## src/rtl/alu_seq_pkg.sv

```systemverilog
// Shared opcode encodings and FSM state type for the sequential ALU.
package alu_seq_pkg;

    localparam int unsigned OP_W = 3;

    localparam logic [OP_W-1:0] OP_ADD   = 3'd0;
    localparam logic [OP_W-1:0] OP_CPL   = 3'd1;
    localparam logic [OP_W-1:0] OP_SHL   = 3'd2;
    localparam logic [OP_W-1:0] OP_SHR   = 3'd3;
    localparam logic [OP_W-1:0] OP_CMPEQ = 3'd4;
    localparam logic [OP_W-1:0] OP_CMPGT = 3'd5;
    localparam logic [OP_W-1:0] OP_LOAD  = 3'd6;
    localparam logic [OP_W-1:0] OP_SAVE  = 3'd7;

    typedef enum logic [1:0] {
        S_IDLE = 2'd0,
        S_EXEC = 2'd1,
        S_DONE = 2'd2
    } state_e;

endpackage

```

## src/rtl/alu_seq_regfile.sv

```systemverilog
// NREGS x DATA_W register file: combinational read, synchronous write, async clear.
module alu_seq_regfile
    import alu_seq_pkg::*;
#(
    parameter int unsigned DATA_W = 8,
    parameter int unsigned NREGS  = 8,
    parameter int unsigned AW     = $clog2(NREGS)
) (
    input  logic              clk,
    input  logic              rst_n,
    input  logic              we,
    input  logic [AW-1:0]     waddr,
    input  logic [DATA_W-1:0] wdata,
    input  logic [AW-1:0]     raddr,
    output logic [DATA_W-1:0] rdata
);

    logic [DATA_W-1:0] mem [NREGS];

    always_ff @(posedge clk or negedge rst_n) begin
        if (!rst_n) begin
            mem <= '{default: '0};
        end else if (we) begin
            mem[waddr] <= wdata;
        end
    end

    assign rdata = mem[raddr];

endmodule

```

## src/rtl/alu_seq.sv

```systemverilog
// Multi-cycle ALU: captures one operation per start, executes in EXEC,
// reports completion in DONE, and keeps an accumulator plus register file.
module alu_seq
    import alu_seq_pkg::*;
#(
    parameter int unsigned DATA_W = 8,
    parameter int unsigned NREGS  = 8,
    parameter int unsigned REG_AW = $clog2(NREGS)
) (
    input  logic                clk,
    input  logic                rst_n,
    input  logic                start,
    input  logic [2:0]          opcode,
    input  logic [2*DATA_W-1:0] datos,
    input  logic [REG_AW-1:0]   registro,
    input  logic                posicion,
    output logic                busy,
    output logic                done,
    output logic [DATA_W-1:0]   result,
    output logic                carry,
    output logic                zero
);

    localparam int unsigned SH_W = $clog2(DATA_W);

    state_e              state_q;
    state_e              state_nx;
    logic [OP_W-1:0]     op_q;
    logic [DATA_W-1:0]   a_q;
    logic [DATA_W-1:0]   b_q;
    logic [REG_AW-1:0]   reg_q;
    logic                pos_q;

    logic [DATA_W-1:0]   rd_data;
    logic [DATA_W-1:0]   a_op;
    logic [SH_W-1:0]     shamt;
    logic [DATA_W:0]     sum;
    logic [DATA_W:0]     shl;
    logic [DATA_W:0]     shr;
    logic [DATA_W-1:0]   alu_res;
    logic                alu_carry;
    logic                wr_en;

    // State register
    always_ff @(posedge clk or negedge rst_n) begin
        if (!rst_n) state_q <= S_IDLE;
        else        state_q <= state_nx;
    end

    // Next-state logic
    always_comb begin
        state_nx = state_q;
        case (state_q)
            S_IDLE:  if (start) state_nx = S_EXEC;
            S_EXEC:  state_nx = S_DONE;
            S_DONE:  state_nx = S_IDLE;
            default: state_nx = S_IDLE;
        endcase
    end

    // Status outputs registered from the upcoming state
    always_ff @(posedge clk or negedge rst_n) begin
        if (!rst_n) begin
            busy <= 1'b0;
            done <= 1'b0;
        end else begin
            busy <= (state_nx != S_IDLE);
            done <= (state_nx == S_DONE);
        end
    end

    // Operand capture on accepted start; later input changes are ignored
    always_ff @(posedge clk or negedge rst_n) begin
        if (!rst_n) begin
            op_q  <= '0;
            a_q   <= '0;
            b_q   <= '0;
            reg_q <= '0;
            pos_q <= 1'b0;
        end else if (state_q == S_IDLE && start) begin
            op_q  <= opcode;
            a_q   <= datos[DATA_W-1:0];
            b_q   <= datos[2*DATA_W-1:DATA_W];
            reg_q <= registro;
            pos_q <= posicion;
        end
    end

    assign wr_en = (state_q == S_EXEC) && (op_q == OP_SAVE);

    alu_seq_regfile #(
        .DATA_W (DATA_W),
        .NREGS  (NREGS),
        .AW     (REG_AW)
    ) u_regfile (
        .clk   (clk),
        .rst_n (rst_n),
        .we    (wr_en),
        .waddr (reg_q),
        .wdata (result),
        .raddr (reg_q),
        .rdata (rd_data)
    );

    assign a_op  = pos_q ? rd_data : a_q;
    assign shamt = SH_W'(b_q % DATA_W);
    assign sum   = {1'b0, a_op} + {1'b0, b_q};
    // Extra bit on the far side of each shift catches the last bit shifted out
    assign shl   = {1'b0, a_op} << shamt;
    assign shr   = {a_op, 1'b0} >> shamt;

    always_comb begin
        alu_res   = result;
        alu_carry = 1'b0;
        case (op_q)
            OP_ADD:   {alu_carry, alu_res} = sum;
            OP_CPL: begin
                alu_res   = ~a_op + DATA_W'(1);
                alu_carry = (a_op == '0);
            end
            OP_SHL:   {alu_carry, alu_res} = shl;
            OP_SHR:   {alu_res, alu_carry} = shr;
            OP_CMPEQ: alu_res = DATA_W'(a_op == b_q);
            OP_CMPGT: alu_res = DATA_W'(a_op > b_q);
            OP_LOAD:  alu_res = rd_data;
            default:  alu_res = result;
        endcase
    end

    // Accumulator and flags update only at the end of EXEC
    always_ff @(posedge clk or negedge rst_n) begin
        if (!rst_n) begin
            result <= '0;
            carry  <= 1'b0;
            zero   <= 1'b0;
        end else if (state_q == S_EXEC) begin
            result <= alu_res;
            carry  <= alu_carry;
            zero   <= (alu_res == '0);
        end
    end

endmodule

```

## config.mk

```make
export PLATFORM = asap7
export DESIGN_NAME = alu_seq
export DESIGN_NICKNAME = d
export VERILOG_FILES = /design/src/rtl/alu_seq_pkg.sv /design/src/rtl/alu_seq_regfile.sv /design/src/rtl/alu_seq.sv
export SDC_FILE = /design/constraint.sdc
export NUM_CORES = 1
export LEC_CHECK = 0
export BUFFER_PORTS_ARGS = -buffer_cell BUFx4_ASAP7_75t_R
export CAP_MARGIN = 20
export CORE_MARGIN = 0.5
export CORE_UTILIZATION = 35
export CORNER = WC
export CTS_CLUSTER_DIAMETER = 8
export DETAILED_ROUTE_END_ITERATION = 12
export PLACE_DENSITY = 0.55
export SYNTH_ARGS = -nofsm -noshare
export SYNTH_HDL_FRONTEND = slang
export SYNTH_SLANG_ARGS = --single-unit
export TNS_END_PERCENT = 20
```

## constraint.sdc

```tcl
# times in ps, capacitances in fF
create_clock -name clk -period 1100 [get_ports clk]
set_input_delay 110 -clock clk [delete_from_list [all_inputs] [get_ports clk]]
set_output_delay 110 -clock clk [all_outputs]
set_load 1 [all_outputs]
```

## asap7_excerpts/config.mk

```make
# Excerpt of asap7/config.mk
# The design's config.mk overrides what is set with ?=.
export DONT_USE_CELLS          = *x1p*_ASAP7* *xp*_ASAP7*
export DONT_USE_CELLS          += SDF* ICG*
export PLACE_DENSITY ?= 0.60
export MIN_ROUTING_LAYER       ?= M2
export MIN_CLK_ROUTING_LAYER   ?= M4
export MAX_ROUTING_LAYER       ?= M7
```

## asap7_excerpts/tech.lef

```lef
# Excerpt of asap7/lef/asap7_tech_1x_201209.lef
LAYER M2
  TYPE ROUTING ;
  DIRECTION HORIZONTAL ;
  WIDTH 0.018 ;
  PITCH 0.045 0.036 ;
END M2
LAYER M3
  TYPE ROUTING ;
  DIRECTION VERTICAL ;
  PITCH 0.036 ;
  WIDTH 0.018 ;
END M3
LAYER M4
  TYPE ROUTING ;
  DIRECTION HORIZONTAL ;
  PITCH 0.048 ;
  WIDTH 0.024 ;
END M4
LAYER M5
  TYPE ROUTING ;
  DIRECTION VERTICAL ;
  PITCH 0.048 ;
  WIDTH 0.024 ;
END M5
LAYER M6
  TYPE ROUTING ;
  DIRECTION HORIZONTAL ;
  PITCH 0.064 ;
  WIDTH 0.032 ;
END M6
LAYER M7
  TYPE ROUTING ;
  DIRECTION VERTICAL ;
  PITCH 0.064 ;
  WIDTH 0.032 ;
  TYPE ROUTING ;
  DIRECTION VERTICAL ;
END M7
# Excerpt of asap7/lef/asap7sc7p5t_28_R_1x_220121a.lef
SITE asap7sc7p5t
  CLASS CORE ;
  SIZE 0.054 BY 0.270 ;
END asap7sc7p5t
```

## asap7_excerpts/setRC.tcl

```tcl
# Excerpt of asap7/setRC.tcl
# Resistance in kohm and capacitance in fF, per um of wire. Final timing uses extracted values instead.
set_layer_rc -layer M2 -resistance 4.62311E-02 -capacitance 1.84542E-01
set_layer_rc -layer M3 -resistance 3.63251E-02 -capacitance 1.53955E-01
set_layer_rc -layer M4 -resistance 2.03083E-02 -capacitance 1.89434E-01
set_layer_rc -layer M5 -resistance 1.93005E-02 -capacitance 1.71593E-01
set_layer_rc -layer M6 -resistance 1.18619E-02 -capacitance 1.76146E-01
set_layer_rc -layer M7 -resistance 1.25311E-02 -capacitance 1.47030E-01
set_wire_rc -signal -resistance 3.23151E-02 -capacitance 1.73323E-01
set_wire_rc -clock -resistance 5.13971E-02 -capacitance 1.44549E-01
```

## asap7_excerpts/cells.lib

```liberty
/* Excerpt of the cell library that the flow read, with its values unchanged. Cells: for some kinds
   of gate, the type with the most total area after synthesis. It also covers part of the worst
   setup path after synthesis. Some of that path's arcs have their delay table, with only the index
   points near the path's slews and loads. All files have the units and conditions of the first.
   Everything else is left out. */
/* asap7/lib/NLDM/asap7sc7p5t_INVBUF_RVT_SS_nldm_220122.lib.gz */
library (asap7sc7p5t_INVBUF_RVT_SS_nldm_211120) {
  delay_model : table_lookup;
  capacitive_load_unit (1,ff);
  leakage_power_unit : "1pW";
  time_unit : "1ps";
  voltage_unit : "1V";
  input_threshold_pct_fall : 50;
  input_threshold_pct_rise : 50;
  nom_temperature : 100;
  nom_voltage : 0.63;
  output_threshold_pct_fall : 50;
  output_threshold_pct_rise : 50;
  slew_lower_threshold_pct_fall : 10;
  slew_lower_threshold_pct_rise : 10;
  slew_upper_threshold_pct_fall : 90;
  slew_upper_threshold_pct_rise : 90;
  operating_conditions (PVT_0P63V_100C) {
    process : 1;
    temperature : 100;
    voltage : 0.63;
  }
  lu_table_template (delay_template_7x7_x1) {
    variable_1 : input_net_transition;
    variable_2 : total_output_net_capacitance;
  }
  cell (BUFx3_ASAP7_75t_R) {
    area : 0.08748;
    pin (Y) {
      direction : output;
      function : "A";
      max_capacitance : 92.16;
      timing () {
        related_pin : "A";
        timing_sense : positive_unate;
        timing_type : combinational;
        cell_rise (delay_template_7x7_x1) {
          index_1 ("10, 20, 40, 80");
          index_2 ("1.44, 2.88");
          values ( \
            "23.3848, 27.1437", \
            "27.1431, 30.8771", \
            "33.8486, 37.6256", \
            "43.5504, 47.4832" \
          );
        }
      }
    }
    pin (A) {
      direction : input;
      capacitance : 0.587707;
      rise_capacitance : 0.587656;
      fall_capacitance : 0.587707;
    }
  }
  cell (INVx1_ASAP7_75t_R) {
    area : 0.04374;
    pin (Y) {
      direction : output;
      function : "!A";
      max_capacitance : 46.08;
      timing () {
        related_pin : "A";
        timing_sense : negative_unate;
        timing_type : combinational;
        cell_fall (delay_template_7x7_x1) {
          index_1 ("10, 20, 40, 80");
          index_2 ("0.72, 1.44");
          values ( \
            "10.0385, 13.475", \
            "13.3213, 17.2632", \
            "17.9629, 23.5335", \
            "24.2246, 32.2549" \
          );
        }
      }
    }
    pin (A) {
      direction : input;
      capacitance : 0.578766;
      rise_capacitance : 0.578766;
      fall_capacitance : 0.578112;
    }
  }
}
/* asap7/lib/NLDM/asap7sc7p5t_OA_RVT_SS_nldm_211120.lib.gz */
library (asap7sc7p5t_OA_RVT_SS_nldm_211120) {
  cell (OA21x2_ASAP7_75t_R) {
    area : 0.10206;
    leakage_power () {
      value : 2495.68;
    }
    pin (Y) {
      direction : output;
      function : "(A1 * B) + (A2 * B)";
      max_capacitance : 92.16;
    }
    pin (A1) {
      direction : input;
      capacitance : 0.513005;
      rise_capacitance : 0.508331;
      fall_capacitance : 0.513005;
    }
    pin (A2) {
      direction : input;
      capacitance : 0.542924;
      rise_capacitance : 0.542924;
      fall_capacitance : 0.542145;
    }
    pin (B) {
      direction : input;
      capacitance : 0.531608;
      rise_capacitance : 0.531608;
      fall_capacitance : 0.525547;
    }
  }
}
/* asap7/lib/NLDM/asap7sc7p5t_SEQ_RVT_SS_nldm_220123.lib */
library (asap7sc7p5t_SEQ_RVT_SS_nldm_220123) {
  cell (DFFASRHQNx1_ASAP7_75t_R) {
    area : 0.37908;
    leakage_power () {
      value : 4004.39;
    }
    pin (QN) {
      direction : output;
      function : "IQN";
      max_capacitance : 46.08;
    }
    pin (CLK) {
      direction : input;
      capacitance : 0.433982;
      rise_capacitance : 0.433982;
      fall_capacitance : 0.433396;
    }
    pin (D) {
      direction : input;
      capacitance : 0.527811;
      rise_capacitance : 0.527811;
      fall_capacitance : 0.521693;
    }
    pin (RESETN) {
      direction : input;
      capacitance : 0.704025;
      rise_capacitance : 0.704025;
      fall_capacitance : 0.701066;
    }
    pin (SETN) {
      direction : input;
      capacitance : 1.02641;
      rise_capacitance : 1.02641;
      fall_capacitance : 1.0259;
    }
    ff (IQN,IQNN) {
      clear : "!SETN";
      clocked_on : "CLK";
      next_state : "!D";
      preset : "!RESETN";
    }
  }
}
/* asap7/lib/NLDM/asap7sc7p5t_SIMPLE_RVT_SS_nldm_211120.lib.gz */
library (asap7sc7p5t_SIMPLE_RVT_SS_nldm_211120) {
  lu_table_template (delay_template_7x7_x1) {
    variable_1 : input_net_transition;
    variable_2 : total_output_net_capacitance;
  }
  cell (NAND2x1_ASAP7_75t_R) {
    area : 0.08748;
    leakage_power () {
      value : 1019.9;
    }
    pin (Y) {
      direction : output;
      function : "(!A) + (!B)";
      max_capacitance : 46.08;
      timing () {
        related_pin : "A";
        timing_sense : negative_unate;
        timing_type : combinational;
        cell_rise (delay_template_7x7_x1) {
          index_1 ("40, 80");
          index_2 ("0.72, 1.44");
          values ( \
            "27.0473, 32.5429", \
            "36.5192, 44.0199" \
          );
        }
      }
    }
    pin (A) {
      direction : input;
      capacitance : 0.924899;
      rise_capacitance : 0.924899;
      fall_capacitance : 0.89242;
    }
    pin (B) {
      direction : input;
      capacitance : 0.924444;
      rise_capacitance : 0.924352;
      fall_capacitance : 0.924444;
    }
  }
  cell (OR5x1_ASAP7_75t_R) {
    area : 0.11664;
    pin (Y) {
      direction : output;
      function : "(A) + (B) + (C) + (D) + (E)";
      max_capacitance : 46.08;
      timing () {
        related_pin : "A";
        timing_sense : positive_unate;
        timing_type : combinational;
        cell_fall (delay_template_7x7_x1) {
          index_1 ("5, 10, 20");
          index_2 ("0.72, 1.44");
          values ( \
            "58.7208, 65.8109", \
            "59.2486, 66.3251", \
            "60.8099, 67.8923" \
          );
        }
      }
    }
    pin (A) {
      direction : input;
      capacitance : 0.483058;
      rise_capacitance : 0.483058;
      fall_capacitance : 0.480976;
    }
    pin (B) {
      direction : input;
      capacitance : 0.434739;
      rise_capacitance : 0.428503;
      fall_capacitance : 0.434739;
    }
    pin (C) {
      direction : input;
      capacitance : 0.433194;
      rise_capacitance : 0.425076;
      fall_capacitance : 0.433194;
    }
    pin (D) {
      direction : input;
      capacitance : 0.434474;
      rise_capacitance : 0.424912;
      fall_capacitance : 0.434474;
    }
    pin (E) {
      direction : input;
      capacitance : 0.47167;
      rise_capacitance : 0.461119;
      fall_capacitance : 0.47167;
    }
  }
}
```

# Word level (Yosys, flattened, before mapping)

Index checks and enable logic that the tools add are counted.

Flip-flop bits (word level): 101
Output and inout port bits: 12
Input bits: 26

Multiplexer cells: 11
Shift operators: 2
Bitwise operators: 2
Equal/unequal tests: 10
Reductions and logical operators: 8
Add/subtract/negate cells: 2
Magnitude comparators: 3

Operators by type and width:

| operator              | count |
|---|---|
| $bwmux W64            | 1 |
| $pmux W8 S7           | 1 |
| $mux W8               | 4 |
| $bmux W8 S3           | 1 |
| $demux W8 S3          | 1 |
| $logic_not A8 Y1      | 2 |
| $eq A3 B3 Y1 const B  | 4 |
| $add A8 B8 Y9         | 1 |
| $shl A8 B3 Y9         | 1 |
| $shr A9 B3 Y9         | 1 |
| $add A8 B1 Y8 const B | 1 |
| $eq A8 B8 Y1          | 1 |
| $gt A8 B8 Y1          | 1 |
| $not A8 Y8            | 1 |
| $eq A3 B2 Y1 const B  | 2 |
| $ge A4 B4 Y1 const B  | 1 |
| $lt A4 B1 Y1 const B  | 1 |
| $not A3 Y4            | 1 |
| $pmux W1 S4           | 1 |
| $pmux W2 S2           | 1 |
| $eq A3 B1 Y1 const B  | 1 |
| $logic_and A1 B1 Y1   | 3 |
| $logic_not A3 Y1      | 1 |
| $eq A2 B1 Y1 const B  | 1 |
| 4 further kinds       | 4 |

# Logic depth before layout (Yosys ltp)

Depth after elaboration: 9
Mapped depth: 21

# Hierarchy

Synthesis repeated with hierarchy kept, for this count alone.

Cell total of the unflattened synthesis: 745
Area total of the unflattened synthesis: 100.106 µm²

By module, submodules not included:

| module          | cells each | seq. area each (µm²) | area an instance (µm²) | instances |
|---|---|---|---|---|
| alu_seq         | 407        | 13.647               | 50.709                 | 1 |
| alu_seq_regfile | 338        | 24.261               | 49.397                 | 1 |

# Worst setup path before layout

OpenSTA, ideal clock, no wires.

Path type: reg-to-reg
Start point: register reg_q[0]
End point: register zero
Arrival: 896.1 ps
Setup time: 33.0 ps
Stages on the path, launching flop included: 21
Path slack: 170.9 ps
Data required time: 1067.0 ps
Cell sequence: DFFASRHQNx1 BUFx6f BUFx2 AO21x1 AO32x1 OA31x2 BUFx2 NAND2x1 AO221x1 AND3x1 MAJx2 MAJx2 INVx1 FAx1 INVx1 AO32x1 OR5x1 OAI22x1 AND5x1 AO32x1 BUFx3

Word-level cells in the longest chain between the ends: 9
Elaborated cells between the ends (all ways): 14
Those cells by class: add/sub (2); order compare (1); eq/ne (1); shift (2); mux (5); bitwise (2); reduce/logical (1)

RTL lines:

| item                                         | RTL line              | text |
|---|---|---|
| start: declaration                           | alu_seq.sv:31         | `logic [REG_AW-1:0] reg_q;` |
| start signal: assignment                     | alu_seq.sv:84         | `reg_q <= registro;` |
| $not A3 Y4 (implied by the code) *           | alu_seq_regfile.sv:28 | `assign rdata = mem[raddr];` |
| $bmux W8 S3 *                                | alu_seq_regfile.sv:28 |  |
| $mux W8 (implied by the code) * (2 in a row) | alu_seq_regfile.sv:28 |  |
| $mux W8                                      | alu_seq.sv:105        | `assign a_op = pos_q ? rd_data : a_q;` |
| $not A8 Y8                                   | alu_seq.sv:118        | `alu_res = ~a_op + DATA_W'(1);` |
| $add A8 B1 Y8                                | alu_seq.sv:118        |  |
| $pmux W8 S7 *                                | alu_seq.sv:115        | `case (op_q)` |
| $logic_not A8 Y1 *                           | alu_seq.sv:139        | `zero <= (alu_res == '0);` |
| end signal: assignment                       | alu_seq.sv:139        |  |
| end: declaration                             | alu_seq.sv:21         | `output logic zero` |

Mark *: on every way between the ends. The rest lies on a longest branch, timed or not. The select of a mux whose other input is x is not followed.
A chain may end at the register's enable or synchronous reset.

# Final worst setup path

Ends and elaborated chain as after synthesis.

# Cells and area after synthesis, for the excerpt's cell types

Instances and area:

| library cell     | count | total area (µm²) |
|---|---|---|
| DFFASRHQNx1      | 100   | 37.908 |
| NAND2x1          | 112   | 9.798 |
| OA21x2           | 78    | 7.961 |
| INVx1            | 57    | 2.493 |
| BUFx3            | 3     | 0.262 |
| OR5x1            | 2     | 0.233 |
| other types (37) | 394   | 42.530 |
| total            | 746   | 101.185 |

# Worst setup path after synthesis, arc by arc

OpenSTA, ideal clock, no wires.

Path type: reg-to-reg
Launch clock arrival: 0.0 ps

Arcs:

| library cell | arc       | transitions  | slew at the input (ps) | fanout | load (fF) | arc delay (ps) |
|---|---|---|---|---|---|---|
| DFFASRHQNx1  | CLK to QN | rise to fall | 0.0                    | 2      | 1.70      | 90.4 |
| BUFx6f       | A to Y    | fall to fall | 47.6                   | 10     | 7.88      | 43.2 |
| BUFx2        | A to Y    | fall to fall | 21.4                   | 10     | 5.89      | 46.3 |
| AO21x1       | A1 to Y   | fall to fall | 36.1                   | 1      | 0.42      | 36.8 |
| AO32x1       | B1 to Y   | fall to fall | 12.8                   | 4      | 2.99      | 58.9 |
| OA31x2       | A2 to Y   | fall to fall | 40.1                   | 2      | 1.28      | 43.7 |
| BUFx2        | A to Y    | fall to fall | 19.8                   | 10     | 7.35      | 49.4 |
| NAND2x1      | A to Y    | fall to rise | 43.1                   | 1      | 0.48      | 25.9 |
| AO221x1      | B1 to Y   | rise to rise | 25.5                   | 1      | 0.55      | 38.5 |
| AND3x1       | A to Y    | rise to rise | 19.3                   | 3      | 2.64      | 50.5 |
| MAJx2        | C to Y    | rise to rise | 46.0                   | 1      | 0.88      | 41.7 |
| MAJx2        | C to Y    | rise to rise | 18.4                   | 1      | 0.58      | 33.4 |
| INVx1        | A to Y    | rise to fall | 16.1                   | 1      | 1.40      | 15.5 |
| FAx1         | CI to SN  | fall to rise | 17.8                   | 1      | 0.58      | 50.2 |
| INVx1        | A to Y    | rise to fall | 55.0                   | 1      | 0.37      | 17.1 |
| AO32x1       | B2 to Y   | fall to fall | 17.6                   | 1      | 0.48      | 44.7 |
| OR5x1        | A to Y    | fall to fall | 16.4                   | 1      | 0.90      | 62.0 |
| OAI22x1      | B1 to Y   | fall to rise | 28.2                   | 2      | 1.40      | 27.8 |
| AND5x1       | A to Y    | rise to rise | 40.4                   | 1      | 0.46      | 58.3 |
| AO32x1       | A1 to Y   | rise to rise | 22.0                   | 1      | 0.59      | 36.4 |
| BUFx3        | A to Y    | rise to rise | 21.5                   | 1      | 0.53      | 25.3 |

Arrival: 896.1 ps
Data required time: 1067.0 ps
Path slack: 170.9 ps

==> flow_summary.toml <==
[synthesis]
synth_cell_types = 43
ys.warnings.count = 1
avgSynthCellArea_um2 = 0.1356
seq_area_frac_synth_pct = 37.46
async_reset_ff_share_pct = 100.0
synth_ff_type = "DFFASRHQNx1"
ys_seq_elements = 100
synth_area_um2 = 101.2
syn_inst = 746

[timing]
tightestPinTransition_ps = 231.6
period_minus_slack_ps = 996.7
rsz0062_at_grt = "no"
fin_crit_sh_pct = 90.60
max_freq_mhz = 1003
finalSetupTns_ps = 0
slew_violations = 0
max_slew_margin_pct = 27.62
finalHoldViolCount = 0
clock_skew_ps = 11.21
post-route-worst-setup-slack_ps = 103.3
setup_viol = 0

[setup_path]
start_kind = "flop"
critPathArrivalTime_ps = 1070
rrSetupSlack_ps = 103
crit_type = "reg -> reg"
setup.worst_path.end_class = "flop"
required_ps = 1174
worst-path-max-fanout = 55

[drt]
ant_nets = 0
dr.pass1.iters = 4
avgViaCountPerCell = 7.597
wl_per_cell_um = 2.537
routed_wl_um = 2489
vias = 7453
drc = 0
drt_iter0_markers = 213

[global_routing]
grt_usage_pct = 9.433
grt_pass1_wl_um = 3720
overflow = 0
first_global_vias = 6322
grt_start_max_net_pins = 56

[clock_network]
clk_latency_ps = 105
cts_tree = "done"
numCtsBuffers = 9
clk_pin_slew_ps = 53
cts_max_level = 3
postCtsResizedCells = 0
clock-sinks = 100
clock-root-buffer = "BUFx4"
postCtsHoldBufs = 0
cts_setup_buffers = 0
cts_buffer_depth = 2

[die]
die-width_um = 18.00
pin_count = 38
die_area_um2 = 324.1
die_y_um = 18.00
rows = 62
core_area_um2 = 283.8
start_util_pct = 35.65

[layout]
diodes = 0
syn2layout_area_growth_pct = 10.63
finish.instance_area_um2 = 111.9
layout.nets = 880
layout-drive-gt1-share_pct = 29.05
finalNonFillerCells = 981

[placement]
place_congestion = 0.5969
port_buffers = 37
placedCellCount = 965
dpl_cell_area_um2 = 109.5
place_ws_ps = 130.6
hpwl_um = 1809

[pwr]
cellPowerDensity_nw_per_um2 = 3632
finalPower_mw = 0.4066
p_leak_nw = 1058
ir_drop_mv = 1.109

[outcome]
status = "complete, no violations"

[run]
maxCapViolCount = 0

[min_path]
min-delay-path-class = "in -> async"
-- path summary, 6_finish.rpt --
kind,startpoint,to,cells after the start
worst max-delay path,reg_q[0],zero,18
max in group asynchronous,rst_n,b_q[1],2
worst min-delay path,rst_n,u_regfile.mem[9],1
min in group clk,datos[12],b_q[4],2
worst min register to register,u_regfile.mem[48],u_regfile.mem[48],2
worst max register to register,reg_q[0],zero,18
-- stage by stage --
step                util, %  hold WS, ps
floorplan                 -        81.75
global placement      38.57        102.9
detailed placement    38.57        102.6
CTS                   39.44        34.30
global route          39.44        29.24
finish                39.44        32.33
-- state kept, by name (all words and copies together) (netlist names) --
signal         count
u_regfile.mem     64
a_q                8
b_q                8
result             8
op_q               3
reg_q              3
busy               1
carry              1
done               1
pos_q              1
state_q            1
zero               1
-- cells by family (layout without fill, tap and decap cells) --
group           count (synthesis)  count (layout)  share of synthesized area, %
fa+ha+maj                      11              11                         1.571
simple gates                  251             251                         22.23
compound gates                251             251                         28.65
other cells                     1             100                       0.04323
flops                         100             100                         37.46
xor+xnor                       19              19                         3.012
buf+inv                       113             125                         7.032
-- cell usage after synthesis (all sizes together), types with 7 or more instances --
library cell | count | area [um2]
NAND2 | 112 | 9.798
DFFASRHQN | 100 | 37.91
OA21 | 78 | 7.961
AO21 | 75 | 6.561
INV | 58 | 2.552
BUF | 55 | 4.564
NOR2 | 50 | 4.432
AND2 | 32 | 2.858
OR3 | 21 | 1.837
AO32 | 20 | 2.333
XNOR2 | 18 | 2.887
AND3 | 13 | 1.137
OA211 | 12 | 1.400
OA31 | 11 | 2.406
AO221 | 10 | 1.458
AOI21 | 9 | 1.050
MAJ | 9 | 1.181
OR2 | 9 | 0.7873
AO22 | 7 | 0.9185
AOI211 | 7 | 1.225
-- report_power, final --
part	total, mW	internal [mW]	switching [mW]
Combinational	0.235	0.110	0.124
Sequential	0.119	0.0984	0.0200
Clock	0.0532	0.0186	0.0346
-- layer usage --
metal,global-route usage [%],wire length [um],vias to the layer above
M1,-,-,2682
M2,24.74,1057,4283
M3,17.93,1183,447
M4,2.028,216,41
M5,1.558,32,0
M6,0,0,0
M7,0,0,-
-- final cells by class --
type                            instances  area (um2)
Tap cell                              124       3.616
Timing Repair Buffer                   51       4.899
Clock inverter                          6       1.356
Tie cell                              100       4.374
Inverter                               58       2.552
Multi-Input combinational cell        532       56.12
Fill cell                            1481       171.9
Sequential cell                       100       37.91
Clock buffer                           10       1.123
-- layout by cell type (no fill, tap or decap), drive strengths merged, types with 4 or more instances in the layout --
cell,Yosys,final
NAND2,112,112
DFFASRHQN,100,100
TIEHI,1,100
OA21,78,78
AO21,75,75
INV,58,61
BUF,55,61
NOR2,50,50
AND2,32,32
OR3,21,21
AO32,20,20
XNOR2,18,18
AND3,13,13
OA211,12,12
OA31,11,11
AO221,10,10
AOI21,9,9
OR2,9,9
MAJ,9,9
AO22,7,7
AOI211,7,7
AND4,5,5
AOI22,4,4
OAI21,4,4
-- worst max-delay path, stage by stage, from the launching register on --
cell	delay, ps
DFFASRHQNx1	102
BUFx6f	72
NOR2x1	44
AO21x1	40
AO32x1	64
OR3x1	62
NAND2x1	37
MAJx2	50
AND3x1	56
MAJx2	44
MAJx2	34
INVx1	16
FAx1	53
INVx1	21
AO32x1	48
OR5x1	63
OAI22x1	29
AND5x1	63
AO32x1	37
(Power assumes the default switching activity.)
